`src/rtl/mem_port_arbiter_if.sv`:
```
// mem_port_arbiter_if: groups the two requester channels (A = instruction
// fetch, B = data/stack load) and the shared ROM read port of the arbiter.
// The arbiter takes the slave view; the CPU side and ROM take the master view.
interface mem_port_arbiter_if #(
    parameter int MEM_ADDR  = 4,
    parameter int MEM_EXTRA = 4
);
    // Response width: one byte per extra-byte selector value.
    localparam int DW = (2 ** MEM_EXTRA) * 8;

    // Requester A: instruction fetch
    logic                 a_req;
    logic [MEM_ADDR:0]    a_addr;
    logic [MEM_EXTRA-1:0] a_extra;
    logic                 a_ready;
    logic                 a_valid;
    logic [DW-1:0]        a_data;
    logic                 a_error;

    // Requester B: data/stack load with an access window and beat lock
    logic                 b_req;
    logic                 b_lock;
    logic [MEM_ADDR:0]    b_addr;
    logic [MEM_EXTRA-1:0] b_extra;
    logic [MEM_ADDR:0]    b_lower_bound;
    logic [MEM_ADDR:0]    b_upper_bound;
    logic                 b_ready;
    logic                 b_valid;
    logic [DW-1:0]        b_data;
    logic                 b_error;

    // Shared ROM read port
    logic [MEM_ADDR:0]    mem_addr;
    logic [MEM_EXTRA-1:0] mem_extra;
    logic [MEM_ADDR:0]    mem_lower_bound;
    logic [MEM_ADDR:0]    mem_upper_bound;
    logic [DW-1:0]        mem_data;
    logic                 mem_error;

    modport slave (
        input  a_req, a_addr, a_extra,
        output a_ready, a_valid, a_data, a_error,
        input  b_req, b_lock, b_addr, b_extra, b_lower_bound, b_upper_bound,
        output b_ready, b_valid, b_data, b_error,
        output mem_addr, mem_extra, mem_lower_bound, mem_upper_bound,
        input  mem_data, mem_error
    );

    modport master (
        output a_req, a_addr, a_extra,
        input  a_ready, a_valid, a_data, a_error,
        output b_req, b_lock, b_addr, b_extra, b_lower_bound, b_upper_bound,
        input  b_ready, b_valid, b_data, b_error,
        input  mem_addr, mem_extra, mem_lower_bound, mem_upper_bound,
        output mem_data, mem_error
    );
endinterface

```
`src/rtl/mem_port_arbiter.sv`:
```
// mem_port_arbiter: shares the single ROM read port between instruction fetch
// (A) and data/stack load (B). Round-robin between the two, with a bounded
// lock so a multi-beat B access can keep the port for up to MAX_LOCK grants
// while A is waiting. The ROM answers one cycle after the address register is
// loaded, so a one-entry tag {pending, owner} routes each response back.
module mem_port_arbiter #(
    parameter int MEM_ADDR  = 4,
    parameter int MEM_EXTRA = 4,
    parameter int MAX_LOCK  = 4
) (
    input  logic              clk,
    input  logic              reset,
    mem_port_arbiter_if.slave bus
);
    // Lock counter must be able to hold MAX_LOCK itself.
    localparam int LW = $clog2(MAX_LOCK + 1);
    localparam logic [LW-1:0] LOCK_MAX_C  = LW'(MAX_LOCK);
    localparam logic [LW-1:0] LOCK_ZERO_C = {LW{1'b0}};
    localparam logic [LW-1:0] LOCK_ONE_C  = LW'(1);

    localparam logic [MEM_ADDR:0]    ADDR_ZERO_C  = {(MEM_ADDR + 1){1'b0}};
    localparam logic [MEM_ADDR:0]    ADDR_ONES_C  = {(MEM_ADDR + 1){1'b1}};
    localparam logic [MEM_EXTRA-1:0] EXTRA_ZERO_C = {MEM_EXTRA{1'b0}};

    // In-flight tag encoding: {pending, owner}; owner 0 = A, 1 = B.
    localparam logic [1:0] TAG_NONE = 2'b00;
    localparam logic [1:0] TAG_A    = 2'b10;
    localparam logic [1:0] TAG_B    = 2'b11;

    // Arbitration state
    logic            last_b_r;       // 1: most recent grant went to B
    logic            prev_b_lock_r;  // most recent grant was B with b_lock set
    logic [LW-1:0]   lock_cnt_r;     // locked B grants taken while A waited
    logic [1:0]      tag_r;          // owner of the read now returning

    // ROM-facing address/bounds registers
    logic [MEM_ADDR:0]    mem_addr_r;
    logic [MEM_EXTRA-1:0] mem_extra_r;
    logic [MEM_ADDR:0]    mem_lower_r;
    logic [MEM_ADDR:0]    mem_upper_r;

    // Combinational decisions
    logic grant_a_s;
    logic grant_b_s;
    logic lock_active_s;
    logic a_valid_s;
    logic b_valid_s;

    // Grant selection: single requester wins outright; contention goes to the
    // side not served last unless B still holds an unexpired lock.
    always_comb begin
        grant_a_s     = 1'b0;
        grant_b_s     = 1'b0;
        lock_active_s = prev_b_lock_r & (lock_cnt_r < LOCK_MAX_C);
        if (reset) begin
            grant_a_s = 1'b0;
            grant_b_s = 1'b0;
        end else begin
            case ({bus.a_req, bus.b_req})
                2'b10: grant_a_s = 1'b1;
                2'b01: grant_b_s = 1'b1;
                2'b11: begin
                    if (lock_active_s || !last_b_r) begin
                        grant_b_s = 1'b1;
                    end else begin
                        grant_a_s = 1'b1;
                    end
                end
                default: begin
                    grant_a_s = 1'b0;
                    grant_b_s = 1'b0;
                end
            endcase
        end
    end

    // Round-robin pointer and lock bookkeeping.
    always_ff @(posedge clk) begin
        if (reset) begin
            last_b_r      <= 1'b1;
            prev_b_lock_r <= 1'b0;
            lock_cnt_r    <= LOCK_ZERO_C;
        end else begin
            if (grant_a_s || grant_b_s) begin
                last_b_r      <= grant_b_s;
                prev_b_lock_r <= grant_b_s & bus.b_lock;
            end
            // A grant or a released lock ends the streak; otherwise each
            // locked B grant that made A wait uses up one slot.
            if (grant_a_s || !bus.b_lock) begin
                lock_cnt_r <= LOCK_ZERO_C;
            end else if (grant_b_s && bus.a_req && (lock_cnt_r < LOCK_MAX_C)) begin
                lock_cnt_r <= lock_cnt_r + LOCK_ONE_C;
            end
        end
    end

    // Load the winner's address, extra count and access window for the ROM;
    // A always reads with the full window, B with its own bounds.
    always_ff @(posedge clk) begin
        if (reset) begin
            mem_addr_r  <= ADDR_ZERO_C;
            mem_extra_r <= EXTRA_ZERO_C;
            mem_lower_r <= ADDR_ZERO_C;
            mem_upper_r <= ADDR_ONES_C;
        end else if (grant_a_s) begin
            mem_addr_r  <= bus.a_addr;
            mem_extra_r <= bus.a_extra;
            mem_lower_r <= ADDR_ZERO_C;
            mem_upper_r <= ADDR_ONES_C;
        end else if (grant_b_s) begin
            mem_addr_r  <= bus.b_addr;
            mem_extra_r <= bus.b_extra;
            mem_lower_r <= bus.b_lower_bound;
            mem_upper_r <= bus.b_upper_bound;
        end
    end

    // Record who owns the read issued this cycle; a new grant may overwrite
    // the tag in the same cycle the previous response is delivered.
    always_ff @(posedge clk) begin
        if (reset) begin
            tag_r <= TAG_NONE;
        end else if (grant_a_s) begin
            tag_r <= TAG_A;
        end else if (grant_b_s) begin
            tag_r <= TAG_B;
        end else begin
            tag_r <= TAG_NONE;
        end
    end

    // Decode the tag into per-requester valids; nothing is delivered while
    // reset is held, even if the ROM is still answering an older read.
    always_comb begin
        a_valid_s = 1'b0;
        b_valid_s = 1'b0;
        if (reset) begin
            a_valid_s = 1'b0;
            b_valid_s = 1'b0;
        end else begin
            case (tag_r)
                TAG_A:   a_valid_s = 1'b1;
                TAG_B:   b_valid_s = 1'b1;
                default: begin
                    a_valid_s = 1'b0;
                    b_valid_s = 1'b0;
                end
            endcase
        end
    end

    assign bus.a_ready = grant_a_s;
    assign bus.b_ready = grant_b_s;

    assign bus.mem_addr        = mem_addr_r;
    assign bus.mem_extra       = mem_extra_r;
    assign bus.mem_lower_bound = mem_lower_r;
    assign bus.mem_upper_bound = mem_upper_r;

    // ROM data is broadcast; the valid strobe tells each side when it is theirs.
    assign bus.a_valid = a_valid_s;
    assign bus.b_valid = b_valid_s;
    assign bus.a_data  = bus.mem_data;
    assign bus.b_data  = bus.mem_data;
    assign bus.a_error = bus.mem_error & a_valid_s;
    assign bus.b_error = bus.mem_error & b_valid_s;
endmodule

```
`src/flat_wrapper.sv`:
```
// flat-port wrapper written by rule: the top's interface ports become plain ports
module mem_port_arbiter_flat 
#(
    parameter int MEM_ADDR  = 4,
    parameter int MEM_EXTRA = 4,
    parameter int MAX_LOCK  = 4
)
  (clk, reset, bus_a_req, bus_a_addr, bus_a_extra, bus_a_ready, bus_a_valid, bus_a_data, bus_a_error, bus_b_req, bus_b_lock, bus_b_addr, bus_b_extra, bus_b_lower_bound, bus_b_upper_bound, bus_b_ready, bus_b_valid, bus_b_data, bus_b_error, bus_mem_addr, bus_mem_extra, bus_mem_lower_bound, bus_mem_upper_bound, bus_mem_data, bus_mem_error);
  mem_port_arbiter_if #(.MEM_ADDR(MEM_ADDR), .MEM_EXTRA(MEM_EXTRA)) bus_i ();
  input  logic clk;
  input  logic reset;
  input wire logic [$bits(bus_i.a_req)-1:0] bus_a_req;
  input wire logic [$bits(bus_i.a_addr)-1:0] bus_a_addr;
  input wire logic [$bits(bus_i.a_extra)-1:0] bus_a_extra;
  output wire logic [$bits(bus_i.a_ready)-1:0] bus_a_ready;
  output wire logic [$bits(bus_i.a_valid)-1:0] bus_a_valid;
  output wire logic [$bits(bus_i.a_data)-1:0] bus_a_data;
  output wire logic [$bits(bus_i.a_error)-1:0] bus_a_error;
  input wire logic [$bits(bus_i.b_req)-1:0] bus_b_req;
  input wire logic [$bits(bus_i.b_lock)-1:0] bus_b_lock;
  input wire logic [$bits(bus_i.b_addr)-1:0] bus_b_addr;
  input wire logic [$bits(bus_i.b_extra)-1:0] bus_b_extra;
  input wire logic [$bits(bus_i.b_lower_bound)-1:0] bus_b_lower_bound;
  input wire logic [$bits(bus_i.b_upper_bound)-1:0] bus_b_upper_bound;
  output wire logic [$bits(bus_i.b_ready)-1:0] bus_b_ready;
  output wire logic [$bits(bus_i.b_valid)-1:0] bus_b_valid;
  output wire logic [$bits(bus_i.b_data)-1:0] bus_b_data;
  output wire logic [$bits(bus_i.b_error)-1:0] bus_b_error;
  output wire logic [$bits(bus_i.mem_addr)-1:0] bus_mem_addr;
  output wire logic [$bits(bus_i.mem_extra)-1:0] bus_mem_extra;
  output wire logic [$bits(bus_i.mem_lower_bound)-1:0] bus_mem_lower_bound;
  output wire logic [$bits(bus_i.mem_upper_bound)-1:0] bus_mem_upper_bound;
  input wire logic [$bits(bus_i.mem_data)-1:0] bus_mem_data;
  input wire logic [$bits(bus_i.mem_error)-1:0] bus_mem_error;
  assign bus_i.a_req = bus_a_req;
  assign bus_i.a_addr = bus_a_addr;
  assign bus_i.a_extra = bus_a_extra;
  assign bus_a_ready = bus_i.a_ready;
  assign bus_a_valid = bus_i.a_valid;
  assign bus_a_data = bus_i.a_data;
  assign bus_a_error = bus_i.a_error;
  assign bus_i.b_req = bus_b_req;
  assign bus_i.b_lock = bus_b_lock;
  assign bus_i.b_addr = bus_b_addr;
  assign bus_i.b_extra = bus_b_extra;
  assign bus_i.b_lower_bound = bus_b_lower_bound;
  assign bus_i.b_upper_bound = bus_b_upper_bound;
  assign bus_b_ready = bus_i.b_ready;
  assign bus_b_valid = bus_i.b_valid;
  assign bus_b_data = bus_i.b_data;
  assign bus_b_error = bus_i.b_error;
  assign bus_mem_addr = bus_i.mem_addr;
  assign bus_mem_extra = bus_i.mem_extra;
  assign bus_mem_lower_bound = bus_i.mem_lower_bound;
  assign bus_mem_upper_bound = bus_i.mem_upper_bound;
  assign bus_i.mem_data = bus_mem_data;
  assign bus_i.mem_error = bus_mem_error;
  mem_port_arbiter #(.MEM_ADDR(MEM_ADDR), .MEM_EXTRA(MEM_EXTRA), .MAX_LOCK(MAX_LOCK)) u_core (.clk(clk), .reset(reset), .bus(bus_i));
endmodule
```
`config.mk`:
```
export PLATFORM = ihp-sg13g2
export DESIGN_NAME = mem_port_arbiter_flat
export DESIGN_NICKNAME = d
export VERILOG_FILES = /design/src/rtl/mem_port_arbiter_if.sv /design/src/rtl/mem_port_arbiter.sv /design/src/flat_wrapper.sv
export SDC_FILE = /design/constraint.sdc
export NUM_CORES = 1
export LEC_CHECK = 0
export ABC_AREA = 1
export BUFFER_PORTS_ARGS = -buffer_cell sg13g2_buf_2
export CAP_MARGIN = 5
export CELL_PAD_IN_SITES_DETAIL_PLACEMENT = 1
export CELL_PAD_IN_SITES_GLOBAL_PLACEMENT = 1
export CORE_ASPECT_RATIO = 0.5
export CORE_UTILIZATION = 18
export CTS_BUF_LIST = sg13g2_buf_4
export DETAILED_ROUTE_END_ITERATION = 10
export GPL_ROUTABILITY_DRIVEN = 0
export PLACE_DENSITY = 0.8
export SYNTH_ARGS = -nofsm -noshare
export SYNTH_HDL_FRONTEND = slang
export SYNTH_SLANG_ARGS = --single-unit
```
`constraint.sdc`:
```
create_clock -name clk -period 1.2 [get_ports clk]
set_clock_uncertainty 0.05 [all_clocks]
set_input_delay 0.06 -clock clk [delete_from_list [all_inputs] [get_ports clk]]
set_output_delay 0.06 -clock clk [all_outputs]
set_load 0.05 [all_outputs]
```
==> flow_summary.yaml, run 1 <==
outcome:
  status: "finished clean"
power_and_ir_drop:
  seqPwrFrac_pct: 63.8
  power_uw: 1910
  p_sw_uw: 435
  leakagePower_uw: 1.22
  irDropWorstVdd_mv: 5.92
  p_int_uw: 1470
  power.density_nw_per_um2: 575
  power_switching_share_pct: 22.8
  p_comb_share_pct: 16.9
  clock_power_share_pct: 19.3
global_route:
  grt_start_max_net_pins: 9
  grt_pass1_vias: 1758
  antenna_found_initial: 0
  grt_use_total_pct: 3.22
  grt_pass1_wl_um: 13300
  grt_overflow: 0
sta:
  whs_ps: 10.5
  worstMarginPinSlew_ps: 194
  setup_tns_ps: 0
  hold_viol: 0
  finalSetupViolCount: 0
  slew_headroom_pct: 92.2
  fmax_mhz: 924
  fin_crit_ps: 1080
  drv_slew: 0
  rsz0062_at_grt: "false"
  fanout_violations: 0
  fin_crit_sh_pct: 90.1
drt:
  via_count: 1643
  wire_per_inst_um: 34.3
  dr.pass1.iters: 4
  drc: 0
  routed_wirelength_um: 9440
  drtIter0Drc: 112
  routed_via_density: 5.97
  ant_nets: 0
critical_path:
  ff2ff_path_depth: 9
  slowest_delay_ps: 200
  cp_common_cell: "nand2_2"
  cp.arrival_ps: 970
  crit_path_cell_trace: "inv_2 -> nand2_2 -> nand2_2 -> nand2_2 -> inv_4 -> buf_2 -> buf_2"
  r2r_slack_ps: 150
  crit_type: "reg2out"
  start_kind: "flip-flop"
  worstReg2RegStart: "u_core.lock_cnt_r[2]$_SDFFE_PP0P_"
  crit_slowest_cell: "dfrbpq_1"
  cp_max_fo: 8
  rr_endpoint: "u_core.bus.mem_addr[1]$_SDFFE_PP0P_"
  required_ps: 1090
  end_kind: "output port"
  critPathBufInv: 4
  cp_top_family: "buffers and inverters"
place:
  hpwlAfterDp_um: 7990
  portBuffers: 58
  placed_cells: 267
die:
  row_count: 28
  io_pins: 443
  die_w_um: 254
  n_tap_cell: 0
  die_h_um: 145
  fp.dieArea_um2: 36800
  core_area_um2: 23200
  start_util_pct: 18.7
cts:
  htreeDepth: 2
  clk_latency_ps: 200
  cts-root-buf: "buf_4"
  cts_tree: "done"
  clkTransAtPathRegs_ps: 50
  cts_buffer_depth: 2
  clock-sinks: 26
  cts_made_buffers: 5
final_layout:
  fin_util_pct: 14.3
  fillers: 1836
  antenna_cells: 0
  drive_above_1_share_pct: 27.6
  nNetsFinal: 437
  layout.area.seq_um2: 1270
  layout_common_cells: "buf_2, inv_1, dfrbpq_1, tiehi, a21oi_1"
  area_delta_synth_final_pct: -23.3
  mostFrequentLayoutCell: "buf_2"
  stdcell_count: 275
  multi_input_area_um2: 913
hold_path:
  hold_depth: 3
  min_from: "bus_b_lock"
  hold_path_end: "u_core.prev_b_lock_r$_SDFFE_PP0P_"
  hp-class: "in2reg"
logic_synthesis:
  yosysSeqAreaShare_pct: 29.4
  synth.distinct_cells: 21
  ys_ff_latch: 26
  synth.cell_area_um2: 4330
  avgSynthCellArea_um2: 9.98
  synth_warnings: 1
  synth_cells: 434
job:
  max_cap_violations: 0
[sequential cells by signal (all words and copies together), names as in the netlist]
signal	flops
u_core.lock_cnt_r	3
u_core.bus.mem_upper_bound	5
u_core.tag_r	2
u_core.bus.mem_extra	4
u_core.prev_b_lock_r	1
u_core.last_b_r	1
u_core.bus.mem_addr	5
u_core.bus.mem_lower_bound	5
[cells in the mapped netlist (all sizes together)]
| cell | n | share of area, % |
|---|---|---|
| nand3 | 11 | 2.3 |
| and3 | 1 | 0.29 |
| nor3 | 1 | 0.21 |
| and2 | 2 | 0.42 |
| o21ai | 12 | 2.5 |
| inv | 40 | 5.2 |
| tiehi | 1 | 0.17 |
| nand2 | 24 | 4.3 |
| nor2 | 21 | 3.6 |
| xnor2 | 1 | 0.34 |
| buf | 261 | 44 |
| a21oi | 23 | 4.9 |
| nor2b | 10 | 2.1 |
| dfrbpq | 26 | 29 |
[layout make-up]
cell class              instances  share of cell area (%)
flip-flops and latches         26                    38.4
multi-input cells             106                    27.5
repair buffers                 70                    19.1
inverters                      40                    6.83
tie cells                      26                    5.68
clock buffers                   5                    2.19
clock inverters                 2                   0.328
[what timing repair did]
action                                  CTS  global route
resized for setup                         0             2
endpoints found under the setup margin    0             4
endpoints found under the hold margin     1             0
hold buffers                              1             0
setup buffers                             0             0
[metal layers]
metal,global-route usage [%],part of all wire [%],wire (µm),up-vias
Metal2,8.40,59,5540,843
Metal1,-,-,-,733
Metal3,4.31,37,3480,59
Metal4,0.520,3.1,296,8
Metal5,0.159,1.2,114,-
[cell families after synthesis]
group,after synthesis,share of synthesized area [%]
xor+xnor,1,0.335
compound gates,35,7.46
other cells,1,0.168
simple gates,70,13.2
buf+inv,301,49.4
flops,26,29.4
[stage by stage]
stage | setup slack, ps | instance area [µm²]
4_1_cts | 65.8 | 3310
2_1_floorplan | 42.6 | 4510
5_1_grt | 9.83 | 3320
3_5_place_dp | 83.9 | 3220
6_report | 118 | 3320
3_3_place_gp | 179 | 3220
[worst max-delay path by stage]
stage | from | endpoint | depth (start not counted)
6_report | u_core.lock_cnt_r[2]$_SDFFE_PP0P_ | bus_b_ready | 7
5_1_grt | u_core.lock_cnt_r[2]$_SDFFE_PP0P_ | bus_b_ready | 7
4_1_cts | u_core.lock_cnt_r[2]$_SDFFE_PP0P_ | u_core.bus.mem_addr[1]$_SDFFE_PP0P_ | 9
3_5_place_dp | u_core.lock_cnt_r[2]$_SDFFE_PP0P_ | u_core.bus.mem_addr[1]$_SDFFE_PP0P_ | 9
3_3_place_gp | u_core.lock_cnt_r[2]$_SDFFE_PP0P_ | u_core.bus.mem_addr[4]$_SDFFE_PP0P_ | 9
2_1_floorplan | u_core.tag_r[1]$_SDFF_PP0_ | bus_a_error | 3
[worst min-delay path: cells and delay by family]
kind | cells | cell delay, ps
buffers and inverters | 2 | 110
AO/OA/AOI/OAI | 1 | 60
[power by group through the flow]
stage	combinational [µW]	sequential (µW)	clock, µW
floorplan	1040	1290	0
global placement	315	1230	0
detailed placement	322	1230	0
CTS	325	1220	373
global route	355	1220	403
finish	323	1220	368
(Power assumes the default switching activity.)
==> inputs of run 2 (changes only) <==
==> constraint.sdc (replaced) <==
create_clock -name clk -period 1.1 [get_ports clk]
set_clock_uncertainty 0.05 [all_clocks]
set_input_delay 0.055 -clock clk [delete_from_list [all_inputs] [get_ports clk]]
set_output_delay 0.055 -clock clk [all_outputs]
set_load 0.05 [all_outputs]
==> run 2 against run 1 <==
  * Global-route usage barely moved
  * Final area is 5.5% higher
  * Routed wire length rose by 2.5%
  * Clock-buffer cell count stayed put
  * Total power increased by 11%
  * Hold slack worse by 1.2 ps
  * Core utilization is 0.79 points higher
  * Sequential share of layout area decreased by 1.9 points
  * Worst setup slack lost 74 ps
  * Non-clock buffer count rose by 10
  * Register-to-register slack worse by 90 ps
==> flow_summary.yaml, run 2 (same netlist as run 1, synthesis figures left out) <==
outcome:
  status: "finished clean"
die:
  row_count: 28
  core_area_um2: 23200
  die_w_um: 254
  io_pins: 443
  n_tap_cell: 0
  fp.dieArea_um2: 36800
  start_util_pct: 18.7
  die_h_um: 145
drt:
  dr.pass1.iters: 4
  wire_per_inst_um: 33.9
  drtIter0Drc: 115
  routed_via_density: 5.96
  ant_nets: 0
  drc: 0
  via_count: 1700
  routed_wirelength_um: 9670
critical_path:
  cp.arrival_ps: 950
  required_ps: 1000
  end_kind: "output port"
  crit_slowest_cell: "dfrbpq_2"
  crit_path_cell_trace: "nand2_2 -> inv_1 -> nand2_2 -> a21oi_2 -> buf_4"
  critPathBufInv: 2
  cp_top_family: "buffers and inverters"
  crit_type: "reg2out"
  slowest_delay_ps: 200
  cp_common_cell: "nand2_2"
  cp_max_fo: 7
  r2r_slack_ps: 60
  start_kind: "flip-flop"
sta:
  worstMarginPinSlew_ps: 182
  hold_viol: 0
  fanout_violations: 0
  fin_crit_sh_pct: 95.9
  fmax_mhz: 948
  fin_crit_ps: 1060
  finalSetupViolCount: 0
  drv_slew: 0
  fin_ws_ps: 44.7
  whs_ps: 9.38
  slew_headroom_pct: 92.7
global_route:
  grt_use_total_pct: 3.20
  antenna_found_initial: 0
  grt_pass1_vias: 1725
  grt_pass1_wl_um: 13200
  grt_overflow: 0
  grt_start_max_net_pins: 9
power_and_ir_drop:
  power.density_nw_per_um2: 604
  p_comb_share_pct: 18.3
  p_sw_uw: 485
  seqPwrFrac_pct: 62.8
  power_switching_share_pct: 22.9
  irDropWorstVdd_mv: 6.86
  clock_power_share_pct: 18.9
  p_int_uw: 1630
  leakagePower_uw: 1.21
cts:
  cts-root-buf: "buf_4"
  clk_latency_ps: 200
  clock-sinks: 26
  cts_buffer_depth: 2
  cts_made_buffers: 5
  htreeDepth: 2
  cts_tree: "done"
  clkTransAtPathRegs_ps: 50
final_layout:
  nNetsFinal: 447
  fin_util_pct: 15.1
  mostFrequentLayoutCell: "buf_2"
  layout_common_cells: "buf_2, inv_1, tiehi, dfrbpq_1, a21oi_1"
  drive_above_1_share_pct: 28.8
  antenna_cells: 0
  design_area_um2: 3500
  area_delta_synth_final_pct: -19.1
place:
  hpwlAfterDp_um: 7810
  pre_cts_slack_ps: 46.9
  portBuffers: 58
  place_area_um2: 3250
job:
  max_cap_violations: 0
hold_path:
  hp-class: "in2reg"
## run 2: routing by layer
| metal | routed length, µm | global-route usage, % |
|---|---|---|
| Metal4 | 257 | 0.402 |
| Metal3 | 3480 | 4.30 |
| Metal2 | 5840 | 8.49 |
| Metal5 | 97 | 0.112 |
## run 2: what timing repair did
item | 4_1_cts | 5_1_grt
gates resized for setup | 3 | 12
pin swaps | 0 | 1
setup buffers | 3 | 6
hold buffers | 2 | 0
setup endpoints to repair | 4 | 15
gates cloned | 0 | 0
endpoints found under the hold margin | 2 | 0
## run 2: final timing paths
check	from	cells past startpoint	to
max reg2reg	u_core.last_b_r$_SDFFE_PP1P_	8	u_core.bus.mem_addr[4]$_SDFFE_PP0P_
min reg2reg	u_core.lock_cnt_r[1]$_SDFFE_PP0P_	2	u_core.lock_cnt_r[1]$_SDFFE_PP0P_
min	bus_b_lower_bound[0]	3	u_core.bus.mem_lower_bound[0]$_SDFFE_PP0P_
max	u_core.last_b_r$_SDFFE_PP1P_	5	bus_a_ready
## run 2: layout make-up
class,instances,area [µm²]
tie cells,26,189
multi-input cells,106,927
inverters,40,227
flip-flops and latches,26,1280
fillers,1820,19700
repair buffers,80,800
clock buffers,5,72.6
clock inverters,2,10.9
## run 2: worst reg2reg max path, stage by stage (launching register included)
cell and delay [ps]:
dfrbpq_2 200, nand2_2 40, inv_1 40, nand2_2 100, nand2_2 80, buf_1 190, nand3_1 140, nand2_1 60
nor2_1 40
## run 2: per-stage QoR
stage | setup TNS [ps] | total power, µW | instances
after floorplan | 0 | 2550 | 459
after global placement | 0 | 1690 | 268
after detailed placement | 0 | 1700 | 268
after CTS | 0 | 2110 | 280
after global routing | -60.2 | 2200 | 285
final | 0 | 2120 | 285
## run 2: power groups by stage
stage | clock network [µW] | logic, µW | registers [µW]
after CTS | 411 | 367 | 1330
after global placement | 0 | 348 | 1340
after floorplan | 0 | 1130 | 1410
after global routing | 443 | 423 | 1330
after detailed placement | 0 | 354 | 1350
final | 399 | 387 | 1330
==> inputs of run 3 (changes only) <==
--- a/config.mk
+++ b/config.mk
@@ -5,17 +5,17 @@
 export SDC_FILE = /design/constraint.sdc
 export NUM_CORES = 1
 export LEC_CHECK = 0
-export ABC_AREA = 1
 export BUFFER_PORTS_ARGS = -buffer_cell sg13g2_buf_2
 export CAP_MARGIN = 5
 export CELL_PAD_IN_SITES_DETAIL_PLACEMENT = 1
 export CELL_PAD_IN_SITES_GLOBAL_PLACEMENT = 1
 export CORE_ASPECT_RATIO = 0.5
-export CORE_UTILIZATION = 18
+export CORE_UTILIZATION = 19
 export CTS_BUF_LIST = sg13g2_buf_4
 export DETAILED_ROUTE_END_ITERATION = 10
 export GPL_ROUTABILITY_DRIVEN = 0
-export PLACE_DENSITY = 0.8
+export GPL_TIMING_DRIVEN = 0
+export PLACE_DENSITY = 0.82
 export SYNTH_ARGS = -nofsm -noshare
 export SYNTH_HDL_FRONTEND = slang
 export SYNTH_SLANG_ARGS = --single-unit
==> run 3 against run 2 <==
  * The run now ends with setup timing unresolved
  * Final area up 120%
  * Final cell count rose to 2.7 times the previous value
  * Sequential power about the same
  * Sequential share of layout area down 20 points
  * Non-clock buffer count up 523
  * Worst setup slack worse by 46 ps
  * Combinational power rose to 4.6 times the previous value
  * Hold slack better by 12 ps
==> flow_summary.yaml, run 3 <==
critical_path:
  r2r_slack_ps: 10
  ff2ff_path_depth: 6
  required_ps: 1000
  worstReg2RegStart: "u_core.lock_cnt_r[2]$_SDFFE_PP0P_"
  cp.arrival_ps: 1000
  end_kind: "output port"
  crit_type: "reg2out"
  rr_endpoint: "u_core.prev_b_lock_r$_SDFFE_PP0P_"
  cp_max_fo: 4
  start_kind: "flip-flop"
cts:
  htreeDepth: 2
  cts_buffer_depth: 2
  cts-root-buf: "buf_4"
  cts_made_buffers: 5
  clkTransAtPathRegs_ps: 50
  cts_tree: "done"
  clk_latency_ps: 200
  clock-sinks: 26
logic_synthesis:
  synth.cell_area_um2: 4360
  yosysTopAreaCell: "buf_1"
  synthTopCellsByArea: "buf_1, dfrbpq_1, mux2_1"
  synth_cells: 391
  synth_commonest_cells: "buf_1, dfrbpq_1, nor2_1, mux2_1"
  yosysSeqAreaShare_pct: 29.2
  avgSynthCellArea_um2: 11.1
  synth_warnings: 1
  synth.most_common_cell: "buf_1"
  synth.distinct_cells: 28
  synth_top_area_share_pct: 42.8
  ys_ff_latch: 26
  ys.flop_type: "dfrbpq_1"
die:
  start_util_pct: 20.0
  n_tap_cell: 0
  die_w_um: 249
  row_count: 27
  fp.dieArea_um2: 35400
  die_h_um: 142
  io_pins: 443
  core_area_um2: 21800
hold_path:
  hp-class: "in2reg"
  hold_path_end: "u_core.bus.mem_upper_bound[1]$_SDFFE_PP1P_"
  min_from: "bus_b_upper_bound[1]"
  hold_depth: 3
drt:
  drtIter0Drc: 98
  ant_nets: 0
  drc: 0
  routed_via_density: 4.22
  routed_wirelength_um: 24400
  via_count: 3223
  wire_per_inst_um: 31.9
  dr.pass1.iters: 4
sta:
  rsz0062_at_grt: "true"
  worstMarginPinSlew_ps: 212
  fanout_violations: 0
  fin_ws_ps: -1.46
  fin_crit_sh_pct: 100
  fin_crit_ps: 1100
  finalSetupViolCount: 1
  hold_viol: 0
  fmax_mhz: 908
  slew_headroom_pct: 91.6
  drv_slew: 0
final_layout:
  mostFrequentLayoutCell: "buf_2"
  antenna_cells: 0
  area_delta_synth_final_pct: 79.6
  stdcell_count: 763
  fin_util_pct: 35.9
  layout_common_cells: "buf_2, buf_1, tiehi, dfrbpq_1, nor2_1"
  nNetsFinal: 925
  drive_above_1_share_pct: 46.7
outcome:
  status: "complete, but fails checks"
  failed_checks: "setup timing"
global_route:
  grt_use_total_pct: 8.31
  grt_pass1_vias: 3352
  antenna_found_initial: 0
  grt_pass1_wl_um: 32300
  grt_start_max_net_pins: 9
  grt_overflow: 0
place:
  hpwlAfterDp_um: 22000
  placed_cells: 736
  portBuffers: 313
power_and_ir_drop:
  irDropWorstVdd_mv: 4.71
  power.density_nw_per_um2: 447
  leakagePower_uw: 0.837
job:
  max_cap_violations: 0
==> run 3: what timing repair did <==
| action | in CTS | in global routing |
|---|---|---|
| pin swaps | 2 | 3 |
| hold buffers | 12 | 1 |
| cloned | 0 | 0 |
| endpoints found under the setup margin | 10 | 19 |
| resized for setup | 19 | 5 |
| endpoints found under the hold margin | 12 | 1 |
| setup buffers | 7 | 3 |
==> run 3: cell type report <==
cell class | count | area [µm²]
plain buffers | 261 | 1960
clock buffers | 5 | 72.6
clock inverters | 2 | 10.9
fillers | 1776 | 14000
inverters | 4 | 23.6
multi-input cells | 97 | 1050
flip-flops and latches | 26 | 1280
tie cells | 26 | 189
repair buffers | 342 | 3250
==> run 3: cells by family after synthesis <==
| family | Yosys count | share of synthesized area [%] |
|---|---|---|
| XOR/XNOR | 2 | 0.666 |
| other | 1 | 0.167 |
| AND/OR/NAND/NOR | 68 | 15.1 |
| buffers and inverters | 267 | 47.0 |
| flip-flops | 26 | 29.2 |
| AO/OA/AOI/OAI | 18 | 4.08 |
| multiplexers | 9 | 3.75 |
==> run 3: report_power, final <==
group	total, µW	internal [µW]	switching, µW
clock	392	174	217
sequential	1330	1310	16.2
combinational	1780	555	1230
==> run 3: metrics by stage <==
step	hold WS, ps	total power [µW]	setup slack, ps	cell area (µm²)	TNS, ps
2_1_floorplan	111	2550	2.52	4540	0
3_5_place_dp	181	3080	-262	7430	-3160
3_3_place_gp	177	3050	70.2	7380	0
4_1_cts	0.174	3530	-26.8	7840	-58.4
5_1_grt	17.3	3630	-52.5	7830	-208
6_report	21.3	3500	-1.46	7830	-1.46
==> run 3: worst max-delay path by stage <==
stage	start	to	cells past startpoint
2_1_floorplan	u_core.last_b_r$_SDFFE_PP1P_	bus_a_ready	4
3_3_place_gp	bus_b_req	bus_b_ready	7
3_5_place_dp	bus_a_req	u_core.bus.mem_extra[1]$_SDFFE_PP0P_	9
4_1_cts	u_core.lock_cnt_r[2]$_SDFFE_PP0P_	bus_a_ready	7
5_1_grt	u_core.lock_cnt_r[2]$_SDFFE_PP0P_	bus_b_ready	6
6_report	u_core.lock_cnt_r[2]$_SDFFE_PP0P_	bus_b_ready	6
==> run 3: worst max-delay path: stages (launching register included) <==
cell,delay (ps)
dfrbpq_2,190
nand2b_2,120
buf_1,70
a21o_2,170
buf_16,90
nor2_2,60
buf_8,100
==> run 3: layer usage <==
metal	vias up	global-route usage, %	wire (µm)
Metal5	-	0	0
Metal4	0	0.102	240
Metal3	34	10.2	7970
Metal2	1480	24.8	16100
Metal1	1709	-	-
